--- src/rtl/uart_tx_frame_if.sv ---
// Parallel-to-serial handshake between the character source and the UART transmitter.
// The source drives the word and its strobe; the transmitter returns the line and BUSY.
interface uart_tx_frame_if #(
    parameter int unsigned DATA_WIDTH = 8
);
    logic [DATA_WIDTH-1:0] P_DATA;
    logic                  DATA_VALID;
    logic                  PAR_EN;
    logic                  PAR_TYP;
    logic                  TX_OUT;
    logic                  BUSY;

    modport master (
        output P_DATA,
        output DATA_VALID,
        output PAR_EN,
        output PAR_TYP,
        input  TX_OUT,
        input  BUSY
    );

    modport slave (
        input  P_DATA,
        input  DATA_VALID,
        input  PAR_EN,
        input  PAR_TYP,
        output TX_OUT,
        output BUSY
    );
endinterface

--- src/rtl/uart_tx_frame.sv ---
// UART frame transmitter: start bit, LSB-first data, optional parity and a stop bit,
// one bit per baud-clock cycle, with registered TX_OUT/BUSY and back-to-back acceptance in STOP.
module uart_tx_frame #(
    parameter int unsigned DATA_WIDTH = 8
) (
    input  logic         CLK,
    input  logic         RST,
    uart_tx_frame_if.slave bus
);

    localparam int unsigned CntW = $clog2(DATA_WIDTH) + 1;

    typedef enum logic [2:0] {
        StIdle,
        StStart,
        StData,
        StParity,
        StStop
    } state_e;

    state_e                state_q, state_d;
    logic [DATA_WIDTH-1:0] data_q, data_d;
    logic                  par_en_q, par_en_d;
    logic                  par_bit_q, par_bit_d;
    logic [CntW-1:0]       cnt_q, cnt_d;
    logic                  tx_q, tx_d;
    logic                  busy_q, busy_d;
    logic                  accept;
    logic [DATA_WIDTH-1:0] shifted;

    always_comb begin
        state_d   = state_q;
        data_d    = data_q;
        par_en_d  = par_en_q;
        par_bit_d = par_bit_q;
        cnt_d     = cnt_q;
        accept    = 1'b0;

        case (state_q)
            StIdle: begin
                accept = bus.DATA_VALID;
            end
            StStart: begin
                state_d = StData;
                cnt_d   = '0;
            end
            StData: begin
                if (cnt_q == CntW'(DATA_WIDTH - 1)) begin
                    state_d = par_en_q ? StParity : StStop;
                end else begin
                    cnt_d = cnt_q + CntW'(1);
                end
            end
            StParity: begin
                state_d = StStop;
            end
            StStop: begin
                accept  = bus.DATA_VALID;
                state_d = StIdle;
            end
            default: begin
                state_d = StIdle;
            end
        endcase

        if (accept) begin
            state_d   = StStart;
            data_d    = bus.P_DATA;
            par_en_d  = bus.PAR_EN;
            par_bit_d = bus.PAR_TYP ? ~^bus.P_DATA : ^bus.P_DATA;
        end

        // Outputs are decoded from the next state so the registers present the bit for the
        // cycle that follows this edge.
        shifted = data_d >> cnt_d;
        tx_d    = 1'b1;
        busy_d  = 1'b1;
        case (state_d)
            StIdle:   busy_d = 1'b0;
            StStart:  tx_d   = 1'b0;
            StData:   tx_d   = shifted[0];
            StParity: tx_d   = par_bit_d;
            default:  tx_d   = 1'b1;
        endcase
    end

    always_ff @(posedge CLK) begin
        if (!RST) begin
            state_q   <= StIdle;
            data_q    <= '0;
            par_en_q  <= 1'b0;
            par_bit_q <= 1'b0;
            cnt_q     <= '0;
            tx_q      <= 1'b1;
            busy_q    <= 1'b0;
        end else begin
            state_q   <= state_d;
            data_q    <= data_d;
            par_en_q  <= par_en_d;
            par_bit_q <= par_bit_d;
            cnt_q     <= cnt_d;
            tx_q      <= tx_d;
            busy_q    <= busy_d;
        end
    end

    assign bus.TX_OUT = tx_q;
    assign bus.BUSY   = busy_q;

endmodule

--- src/flat_wrapper.sv ---
// flat-port wrapper written by rule: the top's interface ports become plain ports
module uart_tx_frame_flat 
#(
    parameter int unsigned DATA_WIDTH = 8
)
  (CLK, RST, bus_P_DATA, bus_DATA_VALID, bus_PAR_EN, bus_PAR_TYP, bus_TX_OUT, bus_BUSY);
  uart_tx_frame_if #(.DATA_WIDTH(DATA_WIDTH)) bus_i ();
  input  logic CLK;
  input  logic RST;
  input wire logic [$bits(bus_i.P_DATA)-1:0] bus_P_DATA;
  input wire logic [$bits(bus_i.DATA_VALID)-1:0] bus_DATA_VALID;
  input wire logic [$bits(bus_i.PAR_EN)-1:0] bus_PAR_EN;
  input wire logic [$bits(bus_i.PAR_TYP)-1:0] bus_PAR_TYP;
  output wire logic [$bits(bus_i.TX_OUT)-1:0] bus_TX_OUT;
  output wire logic [$bits(bus_i.BUSY)-1:0] bus_BUSY;
  assign bus_i.P_DATA = bus_P_DATA;
  assign bus_i.DATA_VALID = bus_DATA_VALID;
  assign bus_i.PAR_EN = bus_PAR_EN;
  assign bus_i.PAR_TYP = bus_PAR_TYP;
  assign bus_TX_OUT = bus_i.TX_OUT;
  assign bus_BUSY = bus_i.BUSY;
  uart_tx_frame #(.DATA_WIDTH(DATA_WIDTH)) u_core (.CLK(CLK), .RST(RST), .bus(bus_i));
endmodule
--- config.mk ---
export PLATFORM = asap7
export DESIGN_NAME = uart_tx_frame_flat
export DESIGN_NICKNAME = d
export VERILOG_FILES = /design/src/rtl/uart_tx_frame_if.sv /design/src/rtl/uart_tx_frame.sv /design/src/flat_wrapper.sv
export SDC_FILE = /design/constraint.sdc
export NUM_CORES = 1
export LEC_CHECK = 0
export BUFFER_PORTS_ARGS = -buffer_cell BUFx2_ASAP7_75t_R
export CAP_MARGIN = 0
export CORE_ASPECT_RATIO = 0.6
export CORE_MARGIN = 1
export CORE_UTILIZATION = 58
export CORNER = BC
export CTS_CLUSTER_DIAMETER = 20
export DETAILED_ROUTE_END_ITERATION = 10
export GPL_TIMING_DRIVEN = 1
export PLACE_DENSITY = 0.81
export SLEW_MARGIN = 20
export SYNTH_ARGS = -nofsm -noshare
export SYNTH_HDL_FRONTEND = slang
export SYNTH_SLANG_ARGS = --single-unit
--- constraint.sdc ---
# times in ps, capacitances in fF
create_clock -name CLK -period 273 [get_ports CLK]
set_input_delay 13.65 -clock CLK [delete_from_list [all_inputs] [get_ports CLK]]
set_output_delay 13.65 -clock CLK [all_outputs]
set_load 0.5 [all_outputs]
; ---- Word level (Yosys, flattened, before mapping)
; Cells that the tools add are included.
[totals]
out_inout_bits = 2
wordCells = 34
in_bits = 13
ff_bits = 19
[op_classes]
n_addsub = 1
eq_ne = 8
muxes = 12
n_reduce_logical = 5
shift = 1
[op_table]
columns = cell, count
row1 = $eq 3x2->1 const B, 4
row2 = $pmux 3 s4, 1
row3 = $mux 3, 3
row4 = $mux 8, 1
row5 = $pmux 4 s2, 1
row6 = $reduce_xnor 8->1, 1
row7 = $reduce_xor 8->1, 1
row8 = $shr 8x4->1, 1
row9 = $eq 3x1->1 const B, 2
row10 = $logic_not 3->1, 2
row11 = $add 4x1->4 const B, 1
row12 = $eq 4x3->1 const B, 1
row13 = $mux 1, 4
row14 = $mux 4, 1
row15 = $eq 3x3->1 const B, 1
row16 = $pmux 1 s3, 1
row17 = $reduce_or 2->1, 1

; ---- Logic depth before layout (Yosys ltp)
; Gate-level depths: netlist of the first run.
[depth]
ltp_word = 6
depth_mapped = 7
ltp_nobuf = 6

; ---- Worst setup path before layout of the first run
; OpenSTA, ideal clock, no wires.
[synth_timing]
kind = flip-flop to flip-flop
start = reg u_core.state_q[1]
end = reg u_core.tx_q (netlist: u_core.bus.TX_OUT)
path_slack_ps = 74.2
path_stages_with_launch = 8
t_arrival_ps = 183.7
setup_ps = 15.2
synth_period_minus_slack_ps = 198.8
n_path_buf = 1
cell_sequence = DFFHQNx1 > BUFx6f > AND4x1 > AOI21x1 > OA211x2 > NOR2x1 > AO221x1 > AO31x2
[synth_via]
elab_chain_len = 6
word_cells_on_any_way = 18
[synth_rtl]
columns = element, line_no
row1 = from (decl), uart_tx_frame.sv:21  ; state_e state_q, state_d;
row2 = from (signal assigned), uart_tx_frame.sv:89  ; state_q <= StIdle;
row3 = from (signal assigned), uart_tx_frame.sv:97  ; state_q <= state_d;
row4 = $eq 3x3->1 / $logic_not 3->1 (equally long branches), uart_tx_frame.sv:39  ; case (state_q)
row5 = $reduce_or 2->1 (no line), n/a
row6 = $mux 1, uart_tx_frame.sv:39
row7 = $mux 8 / $mux 3 (equally long branches), uart_tx_frame.sv:66  ; if (accept) begin
row8 = $shr 8x4->1 (tied with other cells), uart_tx_frame.sv:75  ; shifted = data_d >> cnt_d;
row9 = $pmux 1 s3 *, uart_tx_frame.sv:78  ; case (state_d)
row10 = to (signal assigned), uart_tx_frame.sv:102  ; tx_q <= tx_d;
row11 = to (decl), uart_tx_frame.sv:26  ; logic tx_q, tx_d;
; Every way passes the cells marked *; elsewhere a longest branch is shown, timed or not.
; A chain may end at the register's enable or synchronous reset.

; ---- Worst setup path after layout of the first run
[layout_timing]
start = reg u_core.state_q[0]
end = reg u_core.tx_q (netlist: u_core.bus.TX_OUT)
; Same word-level chain as after synthesis.

==> impl_metrics.py, run 1 <==
metrics = {
    "status": {
        "outcome": "finished clean",
    },
    "logic_synthesis": {
        "ys.flop_type": "DFFHQNx1",
        "synth_comb_area_leader": "simple AND/OR/NAND/NOR gates",
        "synth_nets": 157,
        "yosys_warnings": 1,
        "yosysSeqAreaShare": 0.305,
        "synth-xor-area-share": 0.0794,
        "syn_area_per_cell_um2": 0.126,
        "async_reset_ff_frac": 0,
        "synth_adder_area_share": 0,
        "synth_simple_gate_area_frac": 0.278,
        "synth_compound_area_frac": 0.253,
        "synth_cells": 144,
        "synthesis.area_um2": 18.2,
        "ys_ff_latch": 19,
        "synth.distinct_cells": 30,
    },
    "drt": {
        "vias": 1387,
        "detail_route.iter0.violations": 31,
        "vias_per_cell": 7.50,
        "wl_m3_um": 158,
        "dr_wl_m4_um": 50,
        "drc": 0,
        "wirelength_um": 346,
        "drt_first_pass_iters": 4,
        "ant_nets": 0,
        "wl_per_cell_um": 1.87,
        "wl_m2_um": 126,
    },
    "cts": {
        "clk_pin_slew_ps": 24,
        "cts_setup_buffers": 0,
        "postCtsHoldBufs": 0,
        "cts-root-buf": "BUFx2",
        "cts_sinks": 19,
        "clockBufferDepth": 2,
        "cts_tree": "built",
        "clock_latency_ps": 34,
        "h-tree-depth": 1,
        "cts_resized": 0,
        "numCtsBuffers": 3,
    },
    "die": {
        "rows": 15,
        "initial_core_util": 0.625,
        "core_area_um2": 29.1,
        "die_area_um2": 58.5,
        "ios": 15,
        "die_y_um": 6.34,
        "die_w_um": 9.23,
    },
    "pwr": {
        "leakage_nw": 12.1,
        "power_density_nw_per_um2": 13000,
        "finalPower_w": 0.000256,
        "ir_worst_vdd_uv": 2350,
    },
    "setup_path": {
        "start_kind": "flip-flop",
        "rr_startpoint": "u_core.state_q[0]",
        "reg2reg_to": "u_core.bus.TX_OUT",
        "cp_slowest_cell": "DFFHQNx1",
        "crit_fanout": 14,
        "critPathMaxStageDelay_ps": 76,
        "r2r_slack_ps": 43,
        "rr_worst_depth": 6,
        "cp.arrival_ps": 258,
        "worstPathRequired_ps": 301,
        "critical_path.cell_chain": "INVx1 > OR3x1 > OA211x2 > NOR2x1 > AO221x1 > AO31x2",
        "worstSetupEndpointType": "flip-flop",
        "crit_type": "flip-flop to flip-flop",
    },
    "finish": {
        "fillers": 141,
        "antenna_cells": 0,
        "drive_above_1_share": 0.342,
        "seqCellArea_um2": 5.54,
        "multiInputGateArea_um2": 11.1,
        "area_growth_pct": 8.50,
        "fin_nets": 169,
        "final_util": 0.678,
    },
    "min_path": {
        "min-delay-start": "RST",
        "worstHoldPathCells": 2,
        "min_path_type": "input pin to flip-flop",
        "hold_end": "u_core.state_q[1]",
    },
    "timing": {
        "fin_tns_setup_ps": 0,
        "fmax_mhz": 4350,
        "skew_ps": 2.85,
        "rsz0062_at_grt": "no",
        "final_hold_viol_count": 0,
        "fin_ws_ps": 42.9,
        "worstMarginPinSlew_ps": 87.4,
        "maxSlewHeadroom": 0.727,
        "period_needed_ps": 230,
        "hold_slack_ps": 4.66,
        "min_period_over_period": 0.843,
        "final-max-slew-violation-count": 0,
        "final-setup-viol-count": 0,
    },
    "placement": {
        "gp_congestion": 0.551,
        "place_ws_ps": 42.4,
        "place.detailed.hpwl_um": 272,
        "port_buffers": 14,
    },
    "global_route": {
        "globalRouteOverflowTotal": 0,
        "grt_pass1_vias": 1280,
        "track_usage": 0.0763,
        "grt_pass1_wl_um": 575,
        "grt_start_max_net_pins": 15,
    },
    "job": {
        "maxCapViolCount": 0,
    },
}
[through the flow]
step,cells,area (µm²)
CTS,185,19.7
global placement,181,19.4
detailed placement,181,19.4
finish,185,19.7
floorplan,144,18.2
global route,185,19.7
[layer usage]
| metal | share of wire | global-route usage | up-vias |
|---|---|---|---|
| M2 | 0.36 | 0.178 | 735 |
| M1 | - | - | 526 |
| M3 | 0.46 | 0.144 | 109 |
| M5 | 0.029 | 0.0192 | 0 |
| M6 | 0 | 0 | 0 |
| M7 | 0 | 0 | - |
| M4 | 0.14 | 0.0298 | 17 |
[power by group]
part	internal, W	switching [W]
clock network	0.0000196	0.0000332
registers	0.000114	0.00000744
logic	0.0000432	0.0000381
[cell usage after synthesis (3+ instances only)]
master    number  area share
DFFHQNx1      19        0.30
INVx1         15       0.036
NOR2x1        14       0.067
AND4x1        12       0.067
AO21x1        11       0.053
AOI21x1        8       0.051
AND2x2         7       0.034
BUFx2          6       0.024
OA211x2        6       0.038
XNOR2x2        6       0.053
NAND2x1        5       0.024
AND3x1         4       0.019
AO221x1        3       0.024
OR3x1          3       0.014
XOR2x2         3       0.026
[kinds of logic after synthesis]
kind of cell,Yosys count
buffers and inverters,25
XOR/XNOR,9
flip-flops,19
AND/OR/NAND/NOR,52
AO/OA/AOI/OAI,39
[layout make-up]
class,count,area share
repair buffers,16,0.0606
clock buffers,4,0.0148
flip-flops and latches,19,0.281
inverters,16,0.0362
well taps,30,0.0443
multi-input cells,100,0.563
[placed cells by master (no fill, tap or decap)]
master	count
AOI21x1	8
NAND3x2	1
NOR3x1	1
XNOR2x2	6
INVx1	15
BUFx3	2
DFFHQNx1	19
OR3x1	3
AO21x1	11
AO32x1	2
AND3x2	1
OR2x2	2
AND3x1	4
OR5x1	1
AO31x2	2
NAND2x1	5
INVx2	1
OAI21x1	2
OAI22x1	1
OR4x1	1
AND4x1	12
XOR2x2	3
BUFx2	18
OA211x2	6
OA21x2	2
AO221x1	3
NOR2x1	14
AND2x2	7
OA22x2	2
[sequential cells by signal, indices dropped and copies added, names as in the netlist]
register,cells
u_core.state_q,3
u_core.par_en_q,1
u_core.bus.TX_OUT,1
u_core.data_q,8
u_core.par_bit_q,1
u_core.cnt_q,4
u_core.bus.BUSY,1
[worst max-delay path, delay by kind of cell, from the launching register on]
| family | cells | cell delay [ps] |
|---|---|---|
| AOI/OAI and AO/OA | 3 | 72 |
| and+or+nand+nor | 2 | 46 |
| buffers and inverters | 1 | 28 |
| DFF | 1 | 76 |
[worst max path at each step]
| stage | cells after the start | end | start |
|---|---|---|---|
| global route | 6 | u_core.bus.TX_OUT | u_core.state_q[0] |
| finish | 6 | u_core.bus.TX_OUT | u_core.state_q[0] |
| global placement | 6 | u_core.bus.TX_OUT | u_core.state_q[0] |
| detailed placement | 6 | u_core.bus.TX_OUT | u_core.state_q[0] |
| floorplan | 7 | u_core.bus.TX_OUT | u_core.state_q[1] |
| CTS | 6 | u_core.bus.TX_OUT | u_core.state_q[0] |
Note: power is estimated with default switching activity, not from simulation.
==> run 2: changes to the inputs <==
--- a/config.mk
+++ b/config.mk
@@ -5,16 +5,17 @@
 export SDC_FILE = /design/constraint.sdc
 export NUM_CORES = 1
 export LEC_CHECK = 0
+export ABC_AREA = 1
 export BUFFER_PORTS_ARGS = -buffer_cell BUFx2_ASAP7_75t_R
 export CAP_MARGIN = 0
 export CORE_ASPECT_RATIO = 0.6
 export CORE_MARGIN = 1
-export CORE_UTILIZATION = 58
+export CORE_UTILIZATION = 52
 export CORNER = BC
 export CTS_CLUSTER_DIAMETER = 20
 export DETAILED_ROUTE_END_ITERATION = 10
 export GPL_TIMING_DRIVEN = 1
-export PLACE_DENSITY = 0.81
+export PLACE_DENSITY = 0.77
 export SLEW_MARGIN = 20
 export SYNTH_ARGS = -nofsm -noshare
 export SYNTH_HDL_FRONTEND = slang
==> constraint.sdc (replaced) <==
# times in ps, capacitances in fF
create_clock -name CLK -period 185 [get_ports CLK]
set_input_delay 9.25 -clock CLK [delete_from_list [all_inputs] [get_ports CLK]]
set_output_delay 9.25 -clock CLK [all_outputs]
set_load 0.5 [all_outputs]
==> run 2 against run 1 <==
Against the previous run:
- the run now ends with negative setup slack unresolved
- fmax up 24%
- die area up 6.6%
- final cell count up 12%
- global-route usage down 1.0 points
- first-iteration DRC count down 61%
- critical path depth up 6
- count of clock-buffer cells in the layout unchanged
- register-to-register slack worse by 44 ps
- via count down 12%
- critical endpoint unchanged
==> impl_metrics.py, run 2 <==
metrics = {
    "timing": {
        "fin_ws_ps": -0.780,
        "period_needed_ps": 186,
        "skew_ps": 2.34,
        "fmax_mhz": 5380,
        "fin_tns_setup_ps": -0.780,
        "min_period_over_period": 1.00,
        "final-max-slew-violation-count": 0,
        "maxSlewHeadroom": 0.859,
        "final_hold_viol_count": 0,
        "worstMarginPinSlew_ps": 45.1,
        "final-setup-viol-count": 1,
        "rsz0062_at_grt": "yes",
    },
    "cts": {
        "cts_tree": "built",
        "h-tree-depth": 1,
        "clockBufferDepth": 2,
        "numCtsBuffers": 3,
        "cts_sinks": 19,
        "clk_pin_slew_ps": 24,
        "cts-root-buf": "BUFx2",
        "clock_latency_ps": 34,
    },
    "finish": {
        "fin_nets": 190,
        "instances_no_fill": 208,
        "fillers": 172,
        "antenna_cells": 0,
        "final_area_um2": 21.8,
        "drive_above_1_share": 0.449,
        "largest_reg_flops": 8,
        "final_util": 0.673,
        "top_regs": "u_core.data_q (8), u_core.cnt_q (4), u_core.state_q (3)",
        "top_register": "u_core.data_q",
        "final_cell_mix": "BUFx2 (20), NOR2x1 (18), DFFHQNx1 (18)",
        "layout_commonest_cell": "BUFx2",
        "seqCellArea_um2": 5.55,
        "area_growth_pct": 22.6,
        "multiInputGateArea_um2": 10.8,
    },
    "placement": {
        "gp_congestion": 0.486,
        "place_area_um2": 21.1,
        "place_ws_ps": -5.30,
        "place.detailed.hpwl_um": 244,
        "dpl.cell_count": 201,
        "port_buffers": 14,
    },
    "logic_synthesis": {
        "synthDominantCellAreaShare": 0.311,
        "synth_compound_area_frac": 0.213,
        "ys.flop_type": "DFFHQNx1",
        "synth_cells": 140,
        "synthesis.area_um2": 17.8,
        "synth_nets": 153,
        "async_reset_ff_frac": 0,
        "synth_area_leaders": "DFFHQNx1 (31%), NOR2x1 (9.3%), OAI21x1 (7.2%), XOR2x2 (7.2%), AO21x1 (5.9%)",
        "synth_comb_area_leader": "simple AND/OR/NAND/NOR gates",
        "yosys_warnings": 1,
        "syn_area_per_cell_um2": 0.127,
        "synth-xor-area-share": 0.0902,
        "synth_adder_area_share": 0,
        "synth_top_area_cell": "DFFHQNx1",
        "synth.cells.most_frequent": "DFFHQNx1 (19), NOR2x1 (19), INVx1 (15), AO21x1 (12), NAND2x1 (12)",
        "synth_simple_gate_area_frac": 0.300,
        "synth.distinct_cells": 25,
        "yosysSeqAreaShare": 0.311,
        "ys_ff_latch": 19,
    },
    "job": {
        "maxCapViolCount": 0,
    },
    "die": {
        "ios": 15,
        "initial_core_util": 0.549,
        "die_w_um": 9.55,
        "die_y_um": 6.53,
        "rows": 16,
        "core_area_um2": 32.4,
        "die_area_um2": 62.4,
    },
    "setup_path": {
        "crit_type": "flip-flop to flip-flop",
        "crit_fanout": 6,
        "start_kind": "flip-flop",
        "worstSetupEndpointType": "flip-flop",
        "worstPathRequired_ps": 213,
        "cp.arrival_ps": 214,
    },
    "drt": {
        "wirelength_um": 295,
        "detail_route.iter0.violations": 12,
        "wl_m2_um": 127,
        "wl_m3_um": 131,
        "vias": 1225,
        "wl_per_cell_um": 1.42,
        "dr_wl_m4_um": 27,
        "drc": 0,
        "vias_per_cell": 5.89,
        "drt_first_pass_iters": 2,
        "ant_nets": 0,
    },
    "pwr": {
        "ir_worst_vdd_uv": 4190,
        "leakage_nw": 15.2,
        "power_density_nw_per_um2": 17900,
    },
    "global_route": {
        "grt_start_max_net_pins": 14,
        "grt_pass1_vias": 1199,
        "globalRouteOverflowTotal": 0,
        "grt_pass1_wl_um": 514,
        "track_usage": 0.0663,
    },
    "min_path": {
        "min_path_type": "input pin to flip-flop",
    },
    "status": {
        "outcome": "finished with violations",
        "violations": "negative setup slack",
    },
}
==> run 2: changes by cell type after synthesis, moves of 4 or more <==
cell,previous run,this run
AND4x1,12,1
NOR2x2,0,4
OA211x2,6,1
OAI21x1,2,11
NAND2x1,5,12
XNOR2x2,6,2
BUFx2,6,1
NOR2x1,14,19
NAND2x2,0,4
XOR2x2,3,8
AND3x1,4,0
==> run 2: path summary, 6_finish.rpt <==
path              slack [ps]               from  depth (start not counted)           endpoint
setup / recovery        -0.8  u_core.state_q[0]                         12  u_core.bus.TX_OUT
hold / removal             2      bus_P_DATA[4]                          4   u_core.data_q[4]
setup reg to reg        -0.8  u_core.state_q[0]                         12  u_core.bus.TX_OUT
hold reg to reg           47   u_core.par_bit_q                          2  u_core.bus.TX_OUT
==> run 2: cell families (layout without fill, tap and decap cells) <==
logic type,count (synthesis),after routing
AND/OR/NAND/NOR,53,53
AO/OA/AOI/OAI,36,36
buffers and inverters,22,58
flip-flops,19,19
XOR/XNOR,10,10
==> run 2: layout make-up <==
class,count,share of cell area
sequential,19,0.255
timing repair buffer,36,0.148
inverter,18,0.0434
tap,32,0.0428
clock buffer,4,0.0134
multi-input combinational,99,0.497
==> run 2: stage by stage <==
stage               hold WS [ps]  power, W
global placement            36.7  0.000314
finish                      1.97  0.000390
floorplan                   12.3  0.000286
detailed placement          36.6  0.000315
CTS                         1.28  0.000389
global route                1.58  0.000402
==> run 2: report_power, final <==
part           internal (W)  leakage (nW)  switching (W)
clock network     0.0000290         0.174      0.0000484
registers          0.000170          3.11     0.00000450
logic             0.0000696          11.9      0.0000691
==> run 2: per-layer routing <==
layer / global-route usage / vias up / share of wire
M1: - / 511 / -
M2: 0.158 / 640 / 0.43
M3: 0.121 / 60 / 0.44
M4: 0.0249 / 14 / 0.092
M5: 0.0193 / 0 / 0.027
M6: 0 / 0 / 0
M7: 0 / - / 0
==> run 2: worst max-delay path, stage by stage, from the launching register on <==
cell and delay (ps):
DFFHQNx1 42, BUFx6f 18, INVx4 8, NAND2x2 9, AOI21x1 14, NOR2x2 13, BUFx4f 17, OAI21x1 7
NAND2x1 12, AOI21x1 9, AOI21x1 10, AOI21x1 9, OAI21x1 9
==> run 2: timing repair <==
action                     in CTS  in global routing
hold endpoints to repair        9                  0
resized for setup               1                  2
setup buffers                   0                  1
pin swaps                       1                  2
hold buffers                    2                  0
setup endpoints to repair       1                  2
